<file path="src/rtl/fetch_stage.sv">
// -----------------------------------------------------------------------------
// fetch_stage
//
// Instruction fetch stage. It owns the PC and issues one word read at a time
// on the memory fetch port. Returned instructions go into a small FIFO that
// feeds decode. Redirects from execute flush the stage and restart fetch.
//
// Ports:
//   clk            clock
//   reset_n        synchronous active-low reset
//   fe_req         fetch request to memory (combinational, credit-gated)
//   fe_addr        fetch address (always word aligned, equals the PC)
//   fe_ack         memory accepted the request this cycle
//   fe_data        read data, valid the cycle after an acked request
//   redirect_valid execute redirect (branch/jump/trap)
//   redirect_pc    redirect target; a misaligned target raises a fetch fault
//   de_valid       instruction buffer head is valid
//   de_ready       decode consumes the head this cycle
//   de_pc          PC of the head instruction
//   de_insn        head instruction word
//   de_misaligned  head carries a misaligned-fetch fault
//   de_pred_taken  head JAL was predicted taken
//
// Build option:
//   FETCH_PREDICT_EN  when defined, a JAL whose target is word aligned is
//                     followed at fetch time and its entry is marked
//                     de_pred_taken. When undefined, de_pred_taken is 0.
// -----------------------------------------------------------------------------
module fetch_stage #(
    parameter logic [31:0] RESET_PC = 32'h0000_0000,
    parameter int          QDEPTH   = 2
) (
    input  logic        clk,
    input  logic        reset_n,
    output logic        fe_req,
    output logic [31:0] fe_addr,
    input  logic        fe_ack,
    input  logic [31:0] fe_data,
    input  logic        redirect_valid,
    input  logic [31:0] redirect_pc,
    output logic        de_valid,
    input  logic        de_ready,
    output logic [31:0] de_pc,
    output logic [31:0] de_insn,
    output logic        de_misaligned,
    output logic        de_pred_taken
);

    localparam int          PW       = $clog2(QDEPTH);
    localparam int          CW       = PW + 1;
    localparam logic [31:0] NOP_INSN = 32'h0000_0013;

    typedef enum logic [1:0] {
        ST_RUN   = 2'd0,
        ST_FAULT = 2'd1,
        ST_HALT  = 2'd2
    } state_t;

    state_t         state_r;
    state_t         state_next_s;

    logic [31:0]    pc_r;
    logic [31:0]    resp_pc_r;
    logic [31:0]    fault_pc_r;
    logic           inflight_r;
    logic           kill_r;

    logic [31:0]    q_pc_r   [QDEPTH];
    logic [31:0]    q_insn_r [QDEPTH];
    logic           q_mis_r  [QDEPTH];
    logic           q_pred_r [QDEPTH];
    logic [PW-1:0]  wr_ptr_r;
    logic [PW-1:0]  rd_ptr_r;
    logic [CW-1:0]  count_r;

    logic           pop_s;
    logic [CW:0]    need_s;
    logic           fe_req_s;
    logic           ack_s;
    logic           resp_s;
    logic           fault_push_s;
    logic           pred_take_s;
    logic [31:0]    pred_target_s;

    logic           push_s;
    logic [31:0]    push_pc_s;
    logic [31:0]    push_insn_s;
    logic           push_mis_s;
    logic           push_pred_s;

    assign de_valid = (count_r != {CW{1'b0}});
    assign pop_s    = de_valid & de_ready;

    // Slots that would be occupied after this cycle's pop, counting the
    // response already in flight; a new request needs one free slot.
    assign need_s   = {1'b0, count_r} + (CW + 1)'(inflight_r) - (CW + 1)'(pop_s);
    assign fe_req_s = reset_n & (state_r == ST_RUN) & ~redirect_valid
                    & (need_s < (CW + 1)'(QDEPTH));
    assign ack_s    = fe_req_s & fe_ack;

    assign fe_req   = fe_req_s;
    assign fe_addr  = pc_r;

    // A response is dropped when a prediction killed it or a redirect
    // flushes the stage in the cycle it arrives.
    assign resp_s       = inflight_r & ~kill_r & ~redirect_valid;
    assign fault_push_s = (state_r == ST_FAULT) & ~redirect_valid;

`ifdef FETCH_PREDICT_EN
    function automatic logic [31:0] jal_target(input logic [31:0] pc,
                                               input logic [31:0] insn);
        return pc + {{11{insn[31]}}, insn[31], insn[19:12], insn[20],
                     insn[30:21], 1'b0};
    endfunction

    assign pred_target_s = jal_target(resp_pc_r, fe_data);
    // Only word-aligned JAL targets are followed; the rest fall through.
    assign pred_take_s   = resp_s & (fe_data[6:0] == 7'b1101111)
                         & ~pred_target_s[1];
`else
    assign pred_target_s = 32'h0000_0000;
    assign pred_take_s   = 1'b0;
`endif

    // Select what enters the buffer: the fault marker or a memory response.
    always_comb begin
        push_s      = 1'b0;
        push_pc_s   = 32'h0000_0000;
        push_insn_s = 32'h0000_0000;
        push_mis_s  = 1'b0;
        push_pred_s = 1'b0;
        if (fault_push_s) begin
            push_s      = 1'b1;
            push_pc_s   = fault_pc_r;
            push_insn_s = NOP_INSN;
            push_mis_s  = 1'b1;
        end else if (resp_s) begin
            push_s      = 1'b1;
            push_pc_s   = resp_pc_r;
            push_insn_s = fe_data;
            push_pred_s = pred_take_s;
        end else begin
            push_s      = 1'b0;
        end
    end

    // Next-state logic: a redirect re-evaluates from any state.
    always_comb begin
        state_next_s = state_r;
        if (redirect_valid) begin
            if (redirect_pc[1:0] != 2'b00) begin
                state_next_s = ST_FAULT;
            end else begin
                state_next_s = ST_RUN;
            end
        end else begin
            case (state_r)
                ST_RUN:   state_next_s = ST_RUN;
                ST_FAULT: state_next_s = ST_HALT;
                ST_HALT:  state_next_s = ST_HALT;
                default:  state_next_s = ST_HALT;
            endcase
        end
    end

    // State register.
    always_ff @(posedge clk) begin
        if (!reset_n) begin
            state_r <= ST_RUN;
        end else begin
            state_r <= state_next_s;
        end
    end

    // PC update: redirect beats prediction, prediction beats sequential.
    always_ff @(posedge clk) begin
        if (!reset_n) begin
            pc_r <= RESET_PC;
        end else if (redirect_valid) begin
            pc_r <= {redirect_pc[31:2], 2'b00};
        end else if (pred_take_s) begin
            pc_r <= pred_target_s;
        end else if (ack_s) begin
            pc_r <= pc_r + 32'd4;
        end
    end

    // In-flight request tracking and fault address capture.
    always_ff @(posedge clk) begin
        if (!reset_n) begin
            inflight_r <= 1'b0;
            kill_r     <= 1'b0;
            resp_pc_r  <= 32'h0000_0000;
            fault_pc_r <= 32'h0000_0000;
        end else begin
            inflight_r <= ack_s;
            // The fall-through fetch issued alongside a taken prediction
            // must not reach the buffer.
            kill_r     <= ack_s & pred_take_s;
            if (ack_s) begin
                resp_pc_r <= pc_r;
            end
            if (redirect_valid) begin
                fault_pc_r <= redirect_pc;
            end
        end
    end

    // Instruction buffer storage, pointers and occupancy.
    always_ff @(posedge clk) begin
        if (!reset_n) begin
            for (int i = 0; i < QDEPTH; i++) begin
                q_pc_r[i]   <= 32'h0000_0000;
                q_insn_r[i] <= 32'h0000_0000;
                q_mis_r[i]  <= 1'b0;
                q_pred_r[i] <= 1'b0;
            end
            wr_ptr_r <= {PW{1'b0}};
            rd_ptr_r <= {PW{1'b0}};
            count_r  <= {CW{1'b0}};
        end else if (redirect_valid) begin
            wr_ptr_r <= {PW{1'b0}};
            rd_ptr_r <= {PW{1'b0}};
            count_r  <= {CW{1'b0}};
        end else begin
            if (push_s) begin
                q_pc_r[wr_ptr_r]   <= push_pc_s;
                q_insn_r[wr_ptr_r] <= push_insn_s;
                q_mis_r[wr_ptr_r]  <= push_mis_s;
                q_pred_r[wr_ptr_r] <= push_pred_s;
                wr_ptr_r           <= wr_ptr_r + PW'(1'b1);
            end
            if (pop_s) begin
                rd_ptr_r <= rd_ptr_r + PW'(1'b1);
            end
            count_r <= count_r + CW'(push_s) - CW'(pop_s);
        end
    end

    assign de_pc         = q_pc_r[rd_ptr_r];
    assign de_insn       = q_insn_r[rd_ptr_r];
    assign de_misaligned = q_mis_r[rd_ptr_r];
    assign de_pred_taken = q_pred_r[rd_ptr_r];

endmodule

</file>
<file path="config.mk">
export PLATFORM = ihp-sg13g2
export DESIGN_NAME = fetch_stage
export DESIGN_NICKNAME = d
export VERILOG_FILES = /design/src/rtl/fetch_stage.sv
export SDC_FILE = /design/constraint.sdc
export NUM_CORES = 1
export LEC_CHECK = 0
export BUFFER_PORTS_ARGS = -buffer_cell sg13g2_buf_2
export CAP_MARGIN = 25
export CORE_ASPECT_RATIO = 0.7
export CORE_UTILIZATION = 47
export CTS_CLUSTER_SIZE = 8
export DETAILED_ROUTE_END_ITERATION = 16
export PLACE_DENSITY = 0.78
export SKIP_LAST_GASP = 1
export SLEW_MARGIN = 0
export SYNTH_ARGS = -nofsm -noshare
export SYNTH_HDL_FRONTEND = slang
export SYNTH_SLANG_ARGS = --single-unit
</file>
<file path="constraint.sdc">
create_clock -name clk -period 1.9 [get_ports clk]
set_clock_uncertainty 0.15 [all_clocks]
set_input_delay 0.095 -clock clk [delete_from_list [all_inputs] [get_ports clk]]
set_output_delay 0.095 -clock clk [all_outputs]
set_load 0.03 [all_outputs]
</file>
After elaboration in Yosys (flattened, before gate mapping)
Memories as Yosys holds them, arrays and structs flattened. A register that Yosys moved wholly into a read port is not among the register bits.
Index checks and enable logic that the tools add are counted.
Widths: inputs -> output; s select.
- bits in registers: 103
- memory bits (writable): 130
- output and inout port bits: 100
- word-level logic and storage cells: 70
- memories kept: 3
- memory list (memory ; words ; bits a word ; rd ports ; clocked after memory_dff ; wr ports ; RTL line ; RTL):
    q_insn_r ; 2 ; 32 ; 1 ; 1 ; 2 ; 69 ; logic [31:0] q_insn_r [QDEPTH];
    q_pc_r ; 2 ; 32 ; 1 ; 1 ; 2 ; 68 ; logic [31:0] q_pc_r [QDEPTH];
    q_mis_r ; 2 ; 1 ; 1 ; 1 ; 2 ; 70 ; logic q_mis_r [QDEPTH];
- add/subtract/negate cells: 7
- order comparisons: 1
- eq/ne operators: 1
- mux-type cells: 32
- bitwise operators: 9
- reductions and logical operators: 8
- operators by type and width (operator ; number):
    $mux 32 ; 8
    $reduce_or 32->1 ; 2
    $add 32x3->32 const B ; 1
    $mux 1 ; 22
    $and 1x1->1 ; 7
    $reduce_bool 2->1 ; 3
    $mux 2 ; 2
    $add 2x1->3 ; 1
    $lt 3x2->1 const B ; 1
    $sub 3x1->3 ; 1
    $add 1x1->1 const B ; 2
    $add 2x1->2 ; 1
    $eq 2x1->1 const B ; 1
    $logic_not 2->1 ; 1
    $not 1->1 ; 2
    $reduce_or 2->1 ; 1
    $sub 2x1->2 ; 1
    $reduce_or 1->1 ; 1

Logic depth before layout (Yosys ltp)
Gate-level depths: netlist of run 1.
- depth after elaboration: 10
- mapped depth: 10
- depth with buffers taken out: 7

Worst setup path after synthesis of run 1
No wires, ideal clock.
- path kind: register to register
- from: reg pc_r[13], in the netlist fe_addr[13]
- to: reg pc_r[26], in the netlist fe_addr[26]
- library setup time: 0.128 ns
- arrival: 1.261 ns
- path slack: 0.361 ns
- stages on the path, launching flop included: 10
- path buffers: 3
- period minus slack after synthesis: 1.539 ns
- path through: dfrbpq_1 buf_4 and4_2 buf_4 nand3_1 buf_2 nor4_2 nand2_1 xnor2_1 o21ai_1
- cells in the longest elaborated chain, start to end: 3
- ends and longest elaborated chain (element ; RTL line ; RTL):
    start: declaration ; 62 ; logic [31:0] pc_r;
    start signal: assignment ; 180 ; pc_r <= {redirect_pc[31:2], 2'b00};
    start signal: assignment ; 182 ; pc_r <= pred_target_s;
    start signal: assignment ; 184 ; pc_r <= pc_r + 32'd4;
    $add 32x3->32 ; 184 ;
    $mux 32 ; 183 ; end else if (ack_s) begin
    $mux 32 ; 179 ; end else if (redirect_valid) begin
Every way passes these cells. The select of a mux whose other input is x is not followed.
A chain may end at the register's enable or synchronous reset.

Worst setup path in the final report of run 1
- from: in de_ready
- to: reg pc_r[7], in the netlist fe_addr[7]
- cells in the longest elaborated chain, start to end: 6
- ends and longest elaborated chain (element ; RTL line ; RTL):
    start: declaration ; 42 ; input logic de_ready,
    $and 1x1->1 ; 92 ; assign pop_s = de_valid & de_ready;
    $sub 3x1->3 ; 96 ; assign need_s = {1'b0, count_r} + (CW + 1)'(inflight_r) - (CW + 1)'(pop_s);
    $lt 3x2->1 ; 98 ; & (need_s < (CW + 1)'(QDEPTH));
    $and 1x1->1 ; 98 ;
    $and 1x1->1 ; 99 ; assign ack_s = fe_req_s & fe_ack;
    $reduce_bool 2->1 (no source line) ; -- ;
Every way passes these cells.

==> flow_summary.ini, run 1 <==
[routing]
finalWirelength_mm = 43.85
drt-initial-drc-count = 418
vias = 9420
detail_route.wl_per_cell_um = 26.15
route.layer.metal2.wl_mm = 23.44
wl_metal4_mm = 1.131
wl_metal3_mm = 19.26
antenna_left = 0
post_drt_via_cell_ratio = 5.617
drc = 0
drtPass1Iterations = 6

[place]
dp_cells = 1568
gp_congestion = 0.5193
hpwl_mm = 33.61
io_buffer_count = 165

[worst_setup_path]
r2r_end = fe_addr[7]
worstPathRequired_ps = 1920
cp_data_arrival_time_ps = 1760
ff2ff_path_depth = 9
worst-path-max-fanout = 8
setup.worst_path.end_class = flip-flop
rrSetupSlack_ps = 240
startpoint = de_ready
endpoint = fe_addr[7]
reg2reg_from = inflight_r
criticalPathCategory = input pin to flip-flop
crit_path_start_kind = input pin

[logic_synthesis]
yosysTopAreaCellShare = 0.5578
syn_area_um2 = 20200
yosysMostFrequentCell = nand2_1
ys.flop_type = dfrbpq_1
synthTopCellsByCount = nand2_1 (233), dfrbpq_1 (230), o21ai_1 (153)
yosysTopAreaCell = dfrbpq_1
synthTopCellsByArea = dfrbpq_1 (56%), nand2_1 (8.4%), o21ai_1 (6.9%)
synth_cells = 1137
synth_seq_cells = 230
ys_types = 37
ys_seq_area_frac = 0.5578
avgSynthCellArea_um2 = 17.77
yosys_warnings = 1

[min_path]
hold_class = input pin to flip-flop

[timing]
worst_slew_pin_slew_ps = 317.9
final-hold-violation-count = 0
period_minus_slack_ps = 1746
drv_fanout = 0
setup_tns_ps = 0
slew_violations = 0
setup_violations = 0
max_freq_mhz = 572.7
rsz0062_at_grt = no
slew_headroom = 0.8732
fin_crit_sh = 0.9190

[cts]
cts_max_level = 3
cts.clk_slew.worst_paths_ps = 30
cts_tree = done
cts_root_buf = buf_8
postCtsSetupRepairBufs = 0
clock_sinks = 230
numCtsBuffers = 38
cts_buffer_depth = 3
clk_latency_ps = 290

[global_routing]
grt_first_pass_wirelength_mm = 67.41
overflow = 0
grt_max_degree = 9
antenna_found_initial = 0
gr-usage-all-layers = 0.09669
grt_pass1_vias = 9802

[power_and_ir_drop]
p_sw_mw = 1.893
power_frac_clock = 0.367
comb_power_share = 0.052
p_total_mw = 11.60
cellPowerDensity_nw_per_um2 = 444.7
seqPwrFrac = 0.581
max-vdd-ir-drop_v = 0.006300
p_leak_nw = 1164
p_int_mw = 9.702
p_sw_frac = 0.1632

[cells_and_area]
areaGrowthSynthToFinish_pct = 29.09
layout-drive-gt1-share = 0.1443
final_cells = 1677
layout.nets = 1744
num-fill-cells = 2116
diodes = 0

[floorplanning]
tap_cells = 0
start_util = 0.4804
die_y_um = 208.5
io_pins = 169
design.die.area_um2 = 58950
std_cell_rows = 45
chipWidth_um = 282.8
coreArea_um2 = 42050

[run_status]
outcome = completed

[flow_run]
cap_violations = 0
==> layout make-up <==
type	count	area, um2	area share
clock buffer	41	1664	0.06380
clock inverter	1	7.258	0.0002783
sequential	230	11270	0.4321
tie	233	1691	0.06484
inverter	14	88.91	0.003409
multi-input combinational	788	7682	0.2946
timing repair buffer	370	3678	0.1410
==> power groups by stage <==
stage	clock, mW	combinational (mW)	sequential [mW]
floorplan	0	0.295	6.81
finish	4.26	0.599	6.74
detailed placement	0	0.497	6.79
CTS	4.30	0.583	6.74
global placement	0	0.492	6.79
global route	4.46	0.656	6.75
==> cells by family (layout without fill, tap and decap cells) <==
kind of cell	Yosys count	count (layout)	share of synthesized area
mux	70	70	0.06288
flops	230	230	0.5578
xor+xnor	16	16	0.01150
buf+inv	117	426	0.06126
compound gates	288	288	0.1349
simple gates	414	414	0.1709
other cells	2	233	0.0007186
==> layout by cell type (no fill, tap or decap), types with 2 or more instances in the layout <==
cell | netlist | routed
a221oi_1 | 5 | 5
nor2_2 | 2 | 2
nor2_1 | 22 | 22
a22oi_1 | 40 | 40
a21oi_1 | 86 | 86
buf_4 | 17 | 3
xnor2_1 | 3 | 3
and4_1 | 7 | 7
o21ai_1 | 153 | 153
and2_1 | 7 | 7
nor3_2 | 3 | 3
dfrbpq_1 | 230 | 230
tiehi | 1 | 230
nor3_1 | 12 | 12
buf_2 | 24 | 182
inv_1 | 13 | 13
buf_16 | 1 | 32
and3_1 | 9 | 9
mux2_1 | 70 | 70
nand2b_1 | 5 | 5
buf_8 | 12 | 11
nand2_2 | 3 | 3
or4_1 | 2 | 2
or2_1 | 4 | 4
nand3_1 | 90 | 90
tielo | 1 | 3
nand4_1 | 10 | 10
dlygate4sd3_1 | 0 | 67
buf_1 | 49 | 116
nand2_1 | 233 | 233
a21o_1 | 4 | 4
xor2_1 | 13 | 13
==> through the flow <==
step	area [um2]	setup slack, ps	hold WS (ps)	util
6_report	26080	153.9	32.31	0.6202
5_1_grt	26080	89.86	30.08	0.6202
4_1_cts	26080	184.4	9.160	0.6202
3_5_place_dp	23310	283.1	125.8	0.5544
3_3_place_gp	23310	311.2	121.0	0.5544
2_1_floorplan	21880	361.1	50.76	-
==> repair_timing <==
item | CTS | global route
gates resized for setup | 0 | 0
endpoints found under the hold margin | 130 | 0
hold buffers | 67 | 0
==> how the worst min path moves through the flow <==
| stage | start | endpoint | cells past startpoint |
|---|---|---|---|
| after CTS | reset_n | q_pc_r[0][1] | 4 |
| after global routing | reset_n | q_pc_r[0][1] | 4 |
| after floorplan | redirect_pc[0] | fault_pc_r[0] | 2 |
| after global placement | q_pc_r[0][11] | q_pc_r[0][11] | 2 |
| after detailed placement | q_pc_r[0][27] | q_pc_r[0][27] | 2 |
| final | reset_n | q_pc_r[0][1] | 4 |
==> metal layers <==
metal	share of wire	GRT usage
Metal2	0.53	0.2408
Metal3	0.44	0.1559
Metal4	0.026	0.0001511
Metal5	0.00027	0
==> worst max-delay path: stages <==
cell and delay, ps:
dlygate4sd3_1 360, buf_2 110, inv_1 70, o21ai_1 180
nand4_1 150, buf_2 170, buf_1 140, buf_1 160
a21oi_1 120, o21ai_1 110, a21oi_1 90
==> registers in the layout (all words and copies together), names as in the netlist, named ones only <==
signal	cells
fault_pc_r	32
count_r	2
q_pc_r	64
q_insn_r	64
fe_addr	30
rd_ptr_r	1
resp_pc_r	30
wr_ptr_r	1
state_r	2
q_mis_r	2
inflight_r	1
No activity file was read; power rests on OpenSTA's default activity.
==> inputs of run 2 (changes only) <==
--- a/config.mk
+++ b/config.mk
@@ -7,11 +7,13 @@
 export LEC_CHECK = 0
 export BUFFER_PORTS_ARGS = -buffer_cell sg13g2_buf_2
 export CAP_MARGIN = 25
+export CELL_PAD_IN_SITES_DETAIL_PLACEMENT = 0
+export CELL_PAD_IN_SITES_GLOBAL_PLACEMENT = 1
 export CORE_ASPECT_RATIO = 0.7
-export CORE_UTILIZATION = 47
+export CORE_UTILIZATION = 46
 export CTS_CLUSTER_SIZE = 8
 export DETAILED_ROUTE_END_ITERATION = 16
-export PLACE_DENSITY = 0.78
+export PLACE_DENSITY = 0.9
 export SKIP_LAST_GASP = 1
 export SLEW_MARGIN = 0
 export SYNTH_ARGS = -nofsm -noshare
==> flow_summary.ini, run 2 (synthesis results as in run 1) <==
[worst_setup_path]
cp_data_arrival_time_ps = 1800
worst-path-max-fanout = 8
crit_path_start_kind = input pin
criticalPathCategory = input pin to flip-flop
setup.worst_path.end_class = flip-flop
worstPathRequired_ps = 1900

[cells_and_area]
final_common_cell = nand2_1
areaGrowthSynthToFinish_pct = 29.48
final_cell_mix = nand2_1 (233), dfrbpq_1 (230), tiehi (230)
final_cells = 1686
layout.nets = 1753
diodes = 0
layout-drive-gt1-share = 0.1418
largest_registers = q_insn_r (64), q_pc_r (64), fault_pc_r (32)

[routing]
route.layer.metal2.wl_mm = 23.57
wl_metal3_mm = 20.12
drt-initial-drc-count = 476
top_layer = Metal5
antenna_left = 0
drc = 0
vias = 9378
drtPass1Iterations = 5
finalWirelength_mm = 44.58
detail_route.wl_per_cell_um = 26.44
wl_metal4_um = 890
post_drt_via_cell_ratio = 5.562

[power_and_ir_drop]
p_total_mw = 11.58
cellPowerDensity_nw_per_um2 = 442.9
p_leak_nw = 1232
max-vdd-ir-drop_v = 0.01614

[timing]
worst_slew_pin_slew_ps = 440.5
slew_violations = 0
rsz0062_at_grt = no
fin_crit_sh = 0.9452
period_minus_slack_ps = 1796
drv_fanout = 0
max_freq_mhz = 556.8
fin_hold_ws_ps = 31.83
setup_tns_ps = 0
slew_headroom = 0.8243
setup_violations = 0
final-hold-violation-count = 0
fin_ws_ps = 104.0

[global_routing]
grt_pass1_vias = 9978
overflow = 0
gr-usage-all-layers = 0.09723
grt_first_pass_wirelength_mm = 69.31
antenna_found_initial = 0
grt_max_degree = 9

[min_path]
hold_class = input pin to flip-flop

[floorplanning]
std_cell_rows = 46
start_util = 0.4646
die_y_um = 210.3
coreArea_um2 = 43480
io_pins = 169
chipWidth_um = 285.5
tap_cells = 0
design.die.area_um2 = 60040

[cts]
cts_tree = done
clk_latency_ps = 300
cts_root_buf = buf_8
hold_buffers = 68
numCtsBuffers = 38
postCtsSetupRepairBufs = 0
cts.clk_slew.worst_paths_ps = 30
cts.repair.resized = 0
cts_buffer_depth = 3
clock_sinks = 230
cts_max_level = 3

[place]
dp_cells = 1576
gp_congestion = 0.5011
io_buffer_count = 165
hpwl_mm = 34.10
pre_cts_ws_ps = 186.6

[flow_run]
cap_violations = 0

[run_status]
outcome = completed
## run 2: path summary, 6_finish.rpt
path / startpoint / endpoint / slack, ps / depth (start not counted)
hold / removal: reset_n / fe_addr[4] / 30 / 4
setup / recovery: redirect_valid / q_insn_r[0][10] / 100 / 8
setup reg to reg: state_r[1] / q_insn_r[0][10] / 230 / 7
hold reg to reg: q_insn_r[0][2] / q_insn_r[0][2] / 130 / 2
## run 2: stage by stage
stage | util | area, um2
floorplan | - | 21880
global placement | 0.5376 | 23370
detailed placement | 0.5376 | 23370
CTS | 0.6015 | 26160
global route | 0.6015 | 26160
finish | 0.6015 | 26160
## run 2: cell type report
| cell class | instances | area, um2 |
|---|---|---|
| multi-input cells | 788 | 7682 |
| clock inverters | 1 | 7.258 |
| fillers | 2315 | 17330 |
| tie cells | 233 | 1691 |
| flip-flops and latches | 230 | 11270 |
| repair buffers | 379 | 3756 |
| inverters | 14 | 88.91 |
| clock buffers | 41 | 1664 |
## run 2: power breakdown
group	switching (mW)	internal, mW
registers	0.0635	6.68
clock network	1.45	2.79
logic	0.368	0.237
## run 2: worst max-delay path, stage by stage
cell and delay (ps):
dlygate4sd3_1 360, buf_2 130, inv_1 150, a21o_1 210, nand3_1 270, buf_1 220, buf_1 210, o21ai_1 140
## run 2: layer usage
metal,up-vias,global-route usage
Metal1,4988,-
Metal2,4235,0.2331
Metal3,153,0.1612
Metal4,2,0.001068
Metal5,-,0
